[config.mk]
export PLATFORM = ihp-sg13g2
export DESIGN_NAME = press_classifier
export DESIGN_NICKNAME = d
export VERILOG_FILES = /design/src/rtl/press_classifier.sv
export SDC_FILE = /design/constraint.sdc
export NUM_CORES = 1
export LEC_CHECK = 0
export ABC_AREA = 1
export BUFFER_PORTS_ARGS = -buffer_cell sg13g2_buf_2
export CAP_MARGIN = 5
export CORE_MARGIN = 20
export CORE_UTILIZATION = 40
export DETAILED_ROUTE_END_ITERATION = 16
export PLACE_DENSITY = 0.66
export SYNTH_ARGS = -nofsm -noshare
export SYNTH_HDL_FRONTEND = slang
export SYNTH_SLANG_ARGS = --single-unit
[constraint.sdc]
create_clock -name clk -period 1.6 [get_ports clk]
set_clock_uncertainty 0.2 [all_clocks]
set_input_delay 0.16 -clock clk [delete_from_list [all_inputs] [get_ports clk]]
set_output_delay 0.16 -clock clk [all_outputs]
set_load 0.05 [all_outputs]
[src/rtl/press_classifier.sv]
// ---------------------------------------------------------------------------
// press_classifier
//
// Classifies presses of a single debounced button into short, long and
// double presses. Time is measured in prescaler ticks (one tick every
// 2^TICK_N clk cycles), so the hold and gap thresholds scale with TICK_N.
//
// Parameters
//   TICK_N      prescaler width; one tick per 2^TICK_N clk cycles
//   LONG_TICKS  ticks of continuous hold that make a long press (2..255)
//   DBL_TICKS   longest release gap, in ticks, still counted as a double
//               press (2..255)
//
// Ports
//   clk        system clock, all state changes on the rising edge
//   reset      asynchronous, active-high reset
//   db         debounced button level, synchronous to clk
//   short_p    one-cycle pulse: single short press classified
//   long_p     one-cycle pulse: long-press threshold reached
//   double_p   one-cycle pulse: double press classified
//   held       level, high while the button is held past the long threshold
//   press_cnt  number of db rising edges seen, modulo 256
// ---------------------------------------------------------------------------
module press_classifier #(
  parameter int TICK_N     = 13,
  parameter int LONG_TICKS = 100,
  parameter int DBL_TICKS  = 30
) (
  input  logic       clk,
  input  logic       reset,
  input  logic       db,
  output logic       short_p,
  output logic       long_p,
  output logic       double_p,
  output logic       held,
  output logic [7:0] press_cnt
);

  typedef enum logic [2:0] {
    IDLE      = 3'd0,
    PRESS1    = 3'd1,
    WAIT2     = 3'd2,
    PRESS2    = 3'd3,
    LONG_HOLD = 3'd4
  } state_t;

  localparam logic [7:0] LONG_LIM = 8'(LONG_TICKS);
  localparam logic [7:0] DBL_LIM  = 8'(DBL_TICKS);
  localparam logic [7:0] CNT_MAX  = 8'hFF;

  logic [TICK_N-1:0] presc;
  logic              tick;
  logic              db_prev;
  logic              rise;
  logic              fall;
  logic [7:0]        cnt;
  state_t            state;

  // The tick is decoded from the prescaler itself, so it is high for
  // exactly the one cycle in which the counter sits at all-ones.
  assign tick = &presc;
  assign rise = db & ~db_prev;
  assign fall = ~db & db_prev;

  // Free-running prescaler.
  always_ff @(posedge clk or posedge reset) begin
    if (reset) begin
      presc <= '0;
    end else begin
      presc <= presc + TICK_N'(1);
    end
  end

  // Previous button level for edge detection. It resets to 0, so a button
  // already held when reset releases is seen as a fresh press.
  always_ff @(posedge clk or posedge reset) begin
    if (reset) begin
      db_prev <= 1'b0;
    end else begin
      db_prev <= db;
    end
  end

  // Press counter runs independently of the classifier state and simply
  // wraps at 8 bits.
  always_ff @(posedge clk or posedge reset) begin
    if (reset) begin
      press_cnt <= 8'd0;
    end else if (rise) begin
      press_cnt <= press_cnt + 8'd1;
    end
  end

  // Classifier FSM together with its hold/gap counter and registered
  // outputs. The counter advances on ticks and saturates; any branch that
  // changes state clears it afterwards, which overrides the increment.
  // Pulses default to 0 every cycle, so each one lasts exactly one cycle and
  // only the transition that sets it can make it high.
  always_ff @(posedge clk or posedge reset) begin
    if (reset) begin
      state    <= IDLE;
      cnt      <= 8'd0;
      short_p  <= 1'b0;
      long_p   <= 1'b0;
      double_p <= 1'b0;
      held     <= 1'b0;
    end else begin
      short_p  <= 1'b0;
      long_p   <= 1'b0;
      double_p <= 1'b0;
      held     <= 1'b0;

      if (tick && (cnt != CNT_MAX)) begin
        cnt <= cnt + 8'd1;
      end

      case (state)
        IDLE: begin
          if (rise) begin
            state <= PRESS1;
            cnt   <= 8'd0;
          end
        end

        // Releasing on the very cycle the threshold is reached still counts
        // as a short press: fall is tested first.
        PRESS1: begin
          if (fall) begin
            state <= WAIT2;
            cnt   <= 8'd0;
          end else if (cnt == LONG_LIM) begin
            state  <= LONG_HOLD;
            cnt    <= 8'd0;
            long_p <= 1'b1;
            held   <= 1'b1;
          end
        end

        // A second press arriving on the timeout cycle still makes a double
        // press: rise is tested first.
        WAIT2: begin
          if (rise) begin
            state <= PRESS2;
            cnt   <= 8'd0;
          end else if (cnt == DBL_LIM) begin
            state   <= IDLE;
            cnt     <= 8'd0;
            short_p <= 1'b1;
          end
        end

        // The second press of a double is not timed, so holding it long
        // never turns into a long press.
        PRESS2: begin
          if (fall) begin
            state    <= IDLE;
            cnt      <= 8'd0;
            double_p <= 1'b1;
          end
        end

        // A press that went long ends silently on release.
        LONG_HOLD: begin
          if (fall) begin
            state <= IDLE;
            cnt   <= 8'd0;
          end else begin
            held <= 1'b1;
          end
        end

        // Unused encodings fall back to IDLE without emitting anything.
        default: begin
          state <= IDLE;
          cnt   <= 8'd0;
        end
      endcase
    end
  end

endmodule

==> results.py, run 1 <==
metrics = {
    "critical_path": {
        "crit-reg2reg-launch": "presc[1]",
        "path_cells": "nand2_2 > nor3_2 > nand4_1 > nor3_2 > nand4_1 > nor3_2 > buf_8 > nand4_1 > nand2_1 > nor2_2",
        "path_delay_family": "simple AND/OR/NAND/NOR gates",
        "crit_end": "cnt[5]",
        "cp-start-kind": "register",
        "cp_max_fo": 7,
        "worstSetupStartpoint": "presc[1]",
        "rr_worst_depth": 10,
        "cp_num_cells": 10,
        "worstPathRequired_ns": 1.52,
        "endpoint_kind": "register",
        "arrival_ns": 1.50,
        "reg2reg_slack_ns": 0.01,
        "worstSetupPathType": "reg2reg",
        "r2r-end": "cnt[5]",
        "cp_slowest_cell": "dfrbpq_2",
        "crit_buf_inv": 1,
        "slowest_delay_ns": 0.19,
    },
    "detailed_routing": {
        "drt_iter0_drc": 35,
        "wirelength_um": 4240,
        "first_pass_iters": 4,
        "num_vias": 1169,
        "via_per_inst": 5.44,
        "ant_nets": 0,
        "wl_per_cell_um": 19.7,
        "drc": 0,
    },
    "finish": {
        "antennaDiodeCount": 0,
        "stdcell_count": 215,
        "final_nets": 213,
        "fin_util": 0.493,
        "final_cell_area_um2": 3510,
        "drive_gt1_frac": 0.219,
        "syn2layout_area_growth_pct": 18.8,
    },
    "clock_tree": {
        "clk_latency_ns": 0.23,
        "cts-buffers-inserted": 9,
        "clk_transition_reported_paths_ns": 0.04,
        "cts_max_path_buffers": 2,
        "cts-root-buf": "buf_4",
        "clkSinkCount": 37,
        "cts_tree": "done",
        "cts-htree-levels": 3,
    },
    "sta": {
        "drv_fanout": 0,
        "grt_setup_unrepaired": "yes",
        "whs_ns": 0.0254,
        "max_clock_freq_ghz": 0.630,
        "finalCriticalPeriod_ns": 1.59,
        "drv_slew": 0,
        "fin_setup_tns_ns": 0,
        "relSlewSlack": 0.907,
        "setup_slack_ns": 0.0128,
        "worstMarginPinSlew_ns": 0.233,
        "hold_violations": 0,
        "min_period_over_period": 0.992,
        "setup_viol": 0,
    },
    "synthesis": {
        "synth_seq_area_share": 0.614,
        "synth.avg_cell_area_um2": 17.9,
        "ys_top_cells_by_count": "dfrbpq_1, inv_1, nand2_1",
        "synth_area_leader_cell": "dfrbpq_1",
        "yosysWarnings": 1,
        "ys.flop_type": "dfrbpq_1",
        "synthDistinctLibCells": 19,
        "synth-seq-cells": 37,
        "synth_area_um2": 2950,
        "synth_most_common_cell": "dfrbpq_1",
        "syn_nets": 168,
        "synth_cells": 165,
        "synth_area_leaders": "dfrbpq_1, nand2_1, xnor2_1, inv_1, a21oi_1",
        "yosysTopAreaCellShare": 0.614,
    },
    "place": {
        "place_congestion": 0.465,
        "placed_area_um2": 3170,
        "io_buffers": 14,
        "dp_slack_ns": -0.0605,
        "dp.cells": 192,
        "dp_hpwl_um": 2990,
    },
    "outcome": {
        "status": "finished, final reports clean",
    },
    "grt": {
        "grt_max_degree": 9,
        "overflow": 0,
        "grt_pass1_wl_um": 7000,
        "grt_pass1_vias": 1237,
        "grt_antenna_before_repair": 0,
        "grt_use_total": 0.0410,
    },
    "job": {
        "maxCapViolCount": 0,
    },
    "floorplanning": {
        "die_x_um": 126,
        "rows": 22,
        "core_area_um2": 7110,
        "taps": 0,
        "die_h_um": 126,
        "dieArea_um2": 15800,
        "initial_utilization": 0.415,
        "ios": 15,
    },
    "power_and_ir_drop": {
        "leakagePower_nw": 242,
        "p_total_mw": 2.45,
        "peakVddDrop_mv": 3.17,
        "power_density_nw_per_um2": 698,
    },
    "worst_hold_path": {
        "hp-class": "in2async",
    },
}
## cell type report
type,instances,area (µm²)
fillers,414,3600
multi-input cells,102,1050
inverters,25,142
flip-flops and latches,37,1820
repair buffers,35,321
clock inverters,3,16.3
clock buffers,13,160
## where the power goes
| group | total [mW] | switching (mW) | internal [mW] |
|---|---|---|---|
| Combinational | 0.518 | 0.340 | 0.178 |
| Sequential | 1.47 | 0.0651 | 1.40 |
| Clock | 0.460 | 0.221 | 0.240 |
| Total | 2.45 | 0.626 | 1.82 |
## layout by cell type, fill, tap and decap left out, types with 5 or more instances in the layout
master / count
a21oi_1: 12
buf_1: 22
buf_2: 14
buf_4: 9
dfrbpq_1: 34
inv_1: 25
nand2_1: 20
nand2_2: 5
nand3_1: 8
nor2_1: 7
nor2b_1: 7
xnor2_1: 10
xor2_1: 6
## worst min-delay path by stage
stage          cells past startpoint        end  slack [ns]     start
2_1_floorplan                      0    db_prev      -0.008        db
3_3_place_gp                       1   presc[0]        0.05  presc[0]
3_5_place_dp                       1   presc[0]        0.05  presc[0]
4_1_cts                            2  presc[12]        0.04     reset
5_1_grt                            2  presc[12]        0.04     reset
6_report                           2  presc[12]        0.03     reset
## per-layer routing
layer / global-route usage / up-vias / wire [µm]
Metal1: - / 658 / -
Metal2: 0.106 / 506 / 2460
Metal3: 0.0635 / 5 / 1770
Metal4: 0 / 0 / 14
Metal5: 0 / - / 0
## state kept, by name, summed over array words and instances, names as in the netlist
signal and cells:
presc 13, held 1, db_prev 1, press_cnt 8, double_p 1, long_p 1, short_p 1, state 3
cnt 8
## cell families after synthesis
group | Yosys count | synth area share
buf+inv | 26 | 0.0492
simple gates | 69 | 0.205
flops | 37 | 0.614
xor+xnor | 16 | 0.0787
compound gates | 17 | 0.0529
## timing repair
action,in CTS,in global routing
hold buffers,1,0
endpoints found under the setup margin,8,11
setup buffers,6,0
cloned,0,0
gates resized for setup,4,14
endpoints found under the hold margin,3,0
pin swaps,3,3
## worst reg2reg max path: cells and delay by family, from the launching register on
kind                   cells  stage delay, ns
and+or+nand+nor            9            0.97
buffers and inverters      1            0.11
DFF                        1            0.19
Power figures use the tool's default switching activity.
==> inputs of run 2 (changes only) <==
- CORE_ASPECT_RATIO: not set -> 1.2
==> run 2 against run 1 <==
  * Clock-buffer cell count is the same
  * Fmax grew 0.37%
  * Cell count shrank 0.93%
  * Flip-flop and latch count is the same
  * Sequential power is essentially flat
  * Core utilization shrank 1.0 points
  * Combinational power shrank 0.8%
  * Global-route usage shrank 0.17 points
  * First-iteration DRC count grew 69%
  * Power shrank 0.57%
  * Cell area shrank 2.1%
  * Die area grew 0.18%
  * Largest cell class unchanged
==> results.py, run 2 (synthesis results as in run 1) <==
metrics = {
    "outcome": {
        "status": "finished, final reports clean",
    },
    "detailed_routing": {
        "wl_per_cell_um": 19.5,
        "via_per_inst": 5.46,
        "first_pass_iters": 4,
        "wirelength_um": 4150,
        "ant_nets": 0,
        "drt_iter0_drc": 59,
        "num_vias": 1164,
        "drc": 0,
    },
    "grt": {
        "grt_antenna_before_repair": 0,
        "grt_pass1_vias": 1200,
        "overflow": 0,
        "grt_use_total": 0.0393,
        "grt_pass1_wl_um": 6780,
        "grt_max_degree": 9,
    },
    "power_and_ir_drop": {
        "leakagePower_nw": 245,
        "p_sw_mw": 0.610,
        "peakVddDrop_mv": 8.43,
        "cell_internal_pwr_mw": 1.82,
        "clockPowerShare": 0.189,
        "p_total_mw": 2.43,
        "pwr-share-comb": 0.211,
        "switching_share": 0.251,
        "seqPwrFrac": 0.600,
        "power_density_nw_per_um2": 709,
    },
    "finish": {
        "nFillCells": 421,
        "stdcell_count": 213,
        "final_nets": 211,
        "top_register": "presc",
        "final_cell_area_um2": 3430,
        "largestRegisters": "presc: 13 flops, cnt: 8 flops, press_cnt: 8 flops",
        "fin_util": 0.483,
        "final_common_cell": "dfrbpq_1",
        "largest_reg_flops": 13,
        "most-common-layout-cells": "dfrbpq_1, inv_1, nand2_1",
        "syn2layout_area_growth_pct": 16.3,
        "antennaDiodeCount": 0,
        "drive_gt1_frac": 0.183,
    },
    "floorplanning": {
        "taps": 0,
        "core_area_um2": 7100,
        "rows": 24,
        "initial_utilization": 0.416,
        "ios": 15,
        "dieArea_um2": 15900,
        "die_x_um": 118,
        "die_h_um": 134,
    },
    "job": {
        "maxCapViolCount": 0,
    },
    "critical_path": {
        "path_delay_family": "simple AND/OR/NAND/NOR gates",
        "reg2reg_slack_ns": 0.02,
        "cp-start-kind": "register",
        "path_cells": "nand2_2 > nor3_2 > nand4_1 > nor3_2 > nand4_1 > nor3_2 > buf_8 > nand3_1 > nand2_1 > nor2b_1",
        "arrival_ns": 1.48,
        "worstSetupPathType": "reg2reg",
        "worstPathRequired_ns": 1.50,
        "worst_path_most_repeated_cell": "nor3_2",
        "cp_slowest_cell": "dfrbpq_2",
        "crit_buf_inv": 1,
        "slowest_delay_ns": 0.20,
        "crit-reg2reg-launch": "presc[1]",
        "endpoint_kind": "register",
        "r2r-end": "cnt[2]",
        "rr_worst_depth": 10,
        "cp_max_fo": 7,
    },
    "sta": {
        "hold_violations": 0,
        "grt_setup_unrepaired": "yes",
        "setup_viol": 0,
        "whs_ns": 0.0296,
        "drv_fanout": 0,
        "max_clock_freq_ghz": 0.632,
        "setup_slack_ns": 0.0187,
        "fin_setup_tns_ns": 0,
        "worstMarginPinSlew_ns": 0.236,
        "relSlewSlack": 0.906,
        "finalCriticalPeriod_ns": 1.58,
        "drv_slew": 0,
        "min_period_over_period": 0.988,
    },
    "worst_hold_path": {
        "hold_start": "db",
        "min_path_cells": 4,
        "hold_end": "press_cnt[0]",
        "hp-class": "in2reg",
    },
    "place": {
        "dp_slack_ns": -0.0523,
        "dp.cells": 192,
        "placed_area_um2": 3180,
        "place_congestion": 0.472,
        "io_buffers": 14,
        "dp_hpwl_um": 3010,
    },
    "clock_tree": {
        "cts-root-buf": "buf_4",
        "clk_latency_ns": 0.22,
        "clk_transition_reported_paths_ns": 0.04,
        "clkSinkCount": 37,
        "cts_max_path_buffers": 2,
        "cts-htree-levels": 3,
        "cts_tree": "done",
        "cts-buffers-inserted": 9,
    },
}
-- run 2: tightest hold or removal path, delay by kind of cell --
family	cells	cell delay (ns)
buf+inv	2	0.15
xor+xnor	1	0.06
simple gates	1	0.05
-- run 2: final cells by class --
type                       instances  area [µm²]  share of cell area
sequential                        37        1820               0.530
multi-input combinational        102        1000               0.291
timing repair buffer              33         298              0.0867
clock buffer                      13         160              0.0465
inverter                          25         140              0.0407
clock inverter                     3        16.3             0.00476
-- run 2: worst max-delay path by stage --
stage                     startpoint  slack [ns]  endpoint  cells after the start
after floorplan             presc[1]       -0.12    cnt[5]                     10
after global placement      presc[1]      -0.004    cnt[3]                      8
after global routing        presc[1]       -0.11    cnt[3]                      9
final                       presc[1]        0.02    cnt[2]                     10
after detailed placement    presc[1]       -0.05    cnt[2]                      9
after CTS                   presc[2]       0.002    cnt[2]                     10
-- run 2: power by group through the flow --
| stage | clock (mW) | combinational [mW] | sequential, mW |
|---|---|---|---|
| CTS | 0.478 | 0.508 | 1.46 |
| global route | 0.511 | 0.566 | 1.47 |
| global placement | 0 | 0.499 | 1.47 |
| detailed placement | 0 | 0.500 | 1.47 |
| finish | 0.459 | 0.514 | 1.46 |
| floorplan | 0 | 0.240 | 1.59 |
-- run 2: what timing repair did --
action,4_1_cts,5_1_grt
endpoints found under the hold margin,2,0
setup endpoints to repair,8,9
pin swaps,1,2
gates resized for setup,1,5
hold buffers,1,0
setup buffers,2,2
-- run 2: layer usage --
| metal | up-vias | wire length [µm] | GRT usage |
|---|---|---|---|
| Metal1 | 648 | - | - |
| Metal2 | 508 | 2450 | 0.110 |
| Metal3 | 8 | 1640 | 0.0548 |
| Metal4 | 0 | 56 | 0 |
| Metal5 | - | 0 | 0 |
==> inputs of run 3 (changes only) <==
- CORE_MARGIN: 20 -> not set
==> run 3 against run 2 <==
  * The flow now finishes with violations (setup timing)
  * Fmax decreased by 2.3%
  * First-iteration DRC count increased by 25%
  * Non-clock buffer count increased by 5
  * Via count increased by 5.7%
  * Global-route usage increased by 0.85 points
  * Register-to-register slack got worse by 0.04 ns
  * Sequential power about the same
  * Setup slack got worse by 0.037 ns
  * Largest power group unchanged
==> results.py, run 3 (synthesis results as in run 1) <==
metrics = {
    "floorplanning": {
        "rows": 24,
        "die_x_um": 113,
        "dieArea_um2": 14600,
        "core_area_um2": 7050,
        "initial_utilization": 0.418,
        "taps": 0,
        "ios": 15,
        "die_h_um": 129,
    },
    "place": {
        "dp_hpwl_um": 3170,
        "dp.cells": 192,
        "io_buffers": 14,
        "place_congestion": 0.456,
    },
    "outcome": {
        "violations": "setup timing",
        "status": "finished, violations left",
    },
    "detailed_routing": {
        "ant_nets": 0,
        "drt_iter0_drc": 74,
        "num_vias": 1230,
        "via_per_inst": 5.75,
        "wl_per_cell_um": 20.6,
        "wl_metal2_um": 2490,
        "first_pass_iters": 4,
        "metal3_wirelength_um": 1780,
        "wirelength_um": 4410,
        "drc": 0,
        "wl_metal4_um": 144,
    },
    "job": {
        "maxCapViolCount": 0,
    },
    "sta": {
        "setup_viol": 2,
        "drv_slew": 0,
        "max_clock_freq_ghz": 0.618,
        "setup_slack_ns": -0.0185,
        "relSlewSlack": 0.896,
        "min_period_over_period": 1.01,
        "hold_violations": 0,
        "fin_setup_tns_ns": -0.0318,
        "grt_setup_unrepaired": "yes",
        "worstMarginPinSlew_ns": 0.262,
        "finalCriticalPeriod_ns": 1.62,
        "drv_fanout": 0,
    },
    "grt": {
        "grt_use_total": 0.0478,
        "grt_antenna_before_repair": 0,
        "grt_pass1_vias": 1278,
        "grt_pass1_wl_um": 7470,
        "overflow": 0,
        "grt_max_degree": 9,
    },
    "worst_hold_path": {
        "hp-class": "in2reg",
    },
    "critical_path": {
        "cp_max_fo": 3,
        "path_cells": "nand2_2 > nor3_2 > nand4_1 > nor3_2 > nand4_1 > nor3_2 > buf_2 > nand4_1 > buf_1 > nand2_1 > nor2b_1",
        "worstPathRequired_ns": 1.51,
        "arrival_ns": 1.53,
        "endpoint_kind": "register",
        "cp_slowest_cell": "dfrbpq_2",
        "worstSetupPathType": "reg2reg",
        "cp-start-kind": "register",
        "slowest_delay_ns": 0.21,
    },
    "power_and_ir_drop": {
        "peakVddDrop_mv": 3.98,
        "power_density_nw_per_um2": 694,
        "leakagePower_nw": 241,
    },
    "finish": {
        "final_nets": 216,
        "top_register": "presc",
        "syn2layout_area_growth_pct": 16.9,
        "most-common-layout-cells": "dfrbpq_1, inv_1, nand2_1",
        "largest_reg_flops": 13,
        "drive_gt1_frac": 0.196,
        "antennaDiodeCount": 0,
        "stdcell_count": 214,
        "nFillCells": 407,
        "final_common_cell": "dfrbpq_1",
        "largestRegisters": "presc: 13 flops, cnt: 8 flops, press_cnt: 8 flops",
    },
    "clock_tree": {
        "cts-htree-levels": 3,
        "clkSinkCount": 37,
        "cts_tree": "done",
        "cts-root-buf": "buf_4",
        "clk_latency_ns": 0.22,
        "cts-buffers-inserted": 9,
        "cts_max_path_buffers": 2,
        "clk_transition_reported_paths_ns": 0.04,
    },
}
## run 3: cell type report
type | count | area, µm² | share of cell area
Sequential cell | 37 | 1820 | 0.527
Multi-Input combinational cell | 102 | 1010 | 0.294
Timing Repair Buffer | 38 | 330 | 0.0957
Inverter | 25 | 140 | 0.0405
Clock buffer | 9 | 131 | 0.0379
Clock inverter | 3 | 16.3 | 0.00473
## run 3: report_power, final
group	internal (mW)	total, mW	switching, mW
clock	0.211	0.422	0.210
sequential	1.40	1.46	0.0562
combinational	0.178	0.512	0.335
## run 3: critical path: cells and delay by family (launching register included)
| family | cells | cell delay [ns] |
|---|---|---|
| buf+inv | 2 | 0.22 |
| flops | 1 | 0.21 |
| simple gates | 9 | 0.87 |
## run 3: through the flow
stage	area, µm²	power, mW	utilization	hold WS, ns	worst slack [ns]
3_5_place_dp	3180	1.98	0.451	0.0562	-0.0547
6_report	3450	2.39	0.489	0.0459	-0.0185
2_1_floorplan	2950	1.84	-	-0.00777	-0.116
5_1_grt	3450	2.52	0.489	0.0768	-0.175
4_1_cts	3430	2.41	0.486	0.0276	0.00174
3_3_place_gp	3180	1.97	0.451	0.0529	0.0832
## run 3: final timing paths
kind / startpoint / endpoint / slack [ns] / depth (start not counted)
hold reg to reg: presc[0] / presc[0] / 0.07 / 1
min in group asynchronous: reset / presc[11] / 0.11 / 2
max in group asynchronous: reset / state[2] / 0.71 / 4
setup reg to reg: presc[0] / cnt[2] / -0.02 / 11
hold / removal: db / state[1] / 0.05 / 5
setup / recovery: presc[0] / cnt[2] / -0.02 / 11
## run 3: what timing repair did
item / CTS / global route
hold buffers: 2 / 0
endpoints found under the setup margin: 6 / 13
setup buffers: 9 / 2
resized for setup: 1 / 7
pin swaps: 1 / 2
endpoints found under the hold margin: 3 / 0
## run 3: routing by layer
layer / part of all wire / vias to the layer above / track usage
Metal5: 0 / - / 0
Metal4: 0.033 / 0 / 0.000995
Metal3: 0.40 / 29 / 0.0673
Metal2: 0.56 / 542 / 0.131
Metal1: - / 659 / -
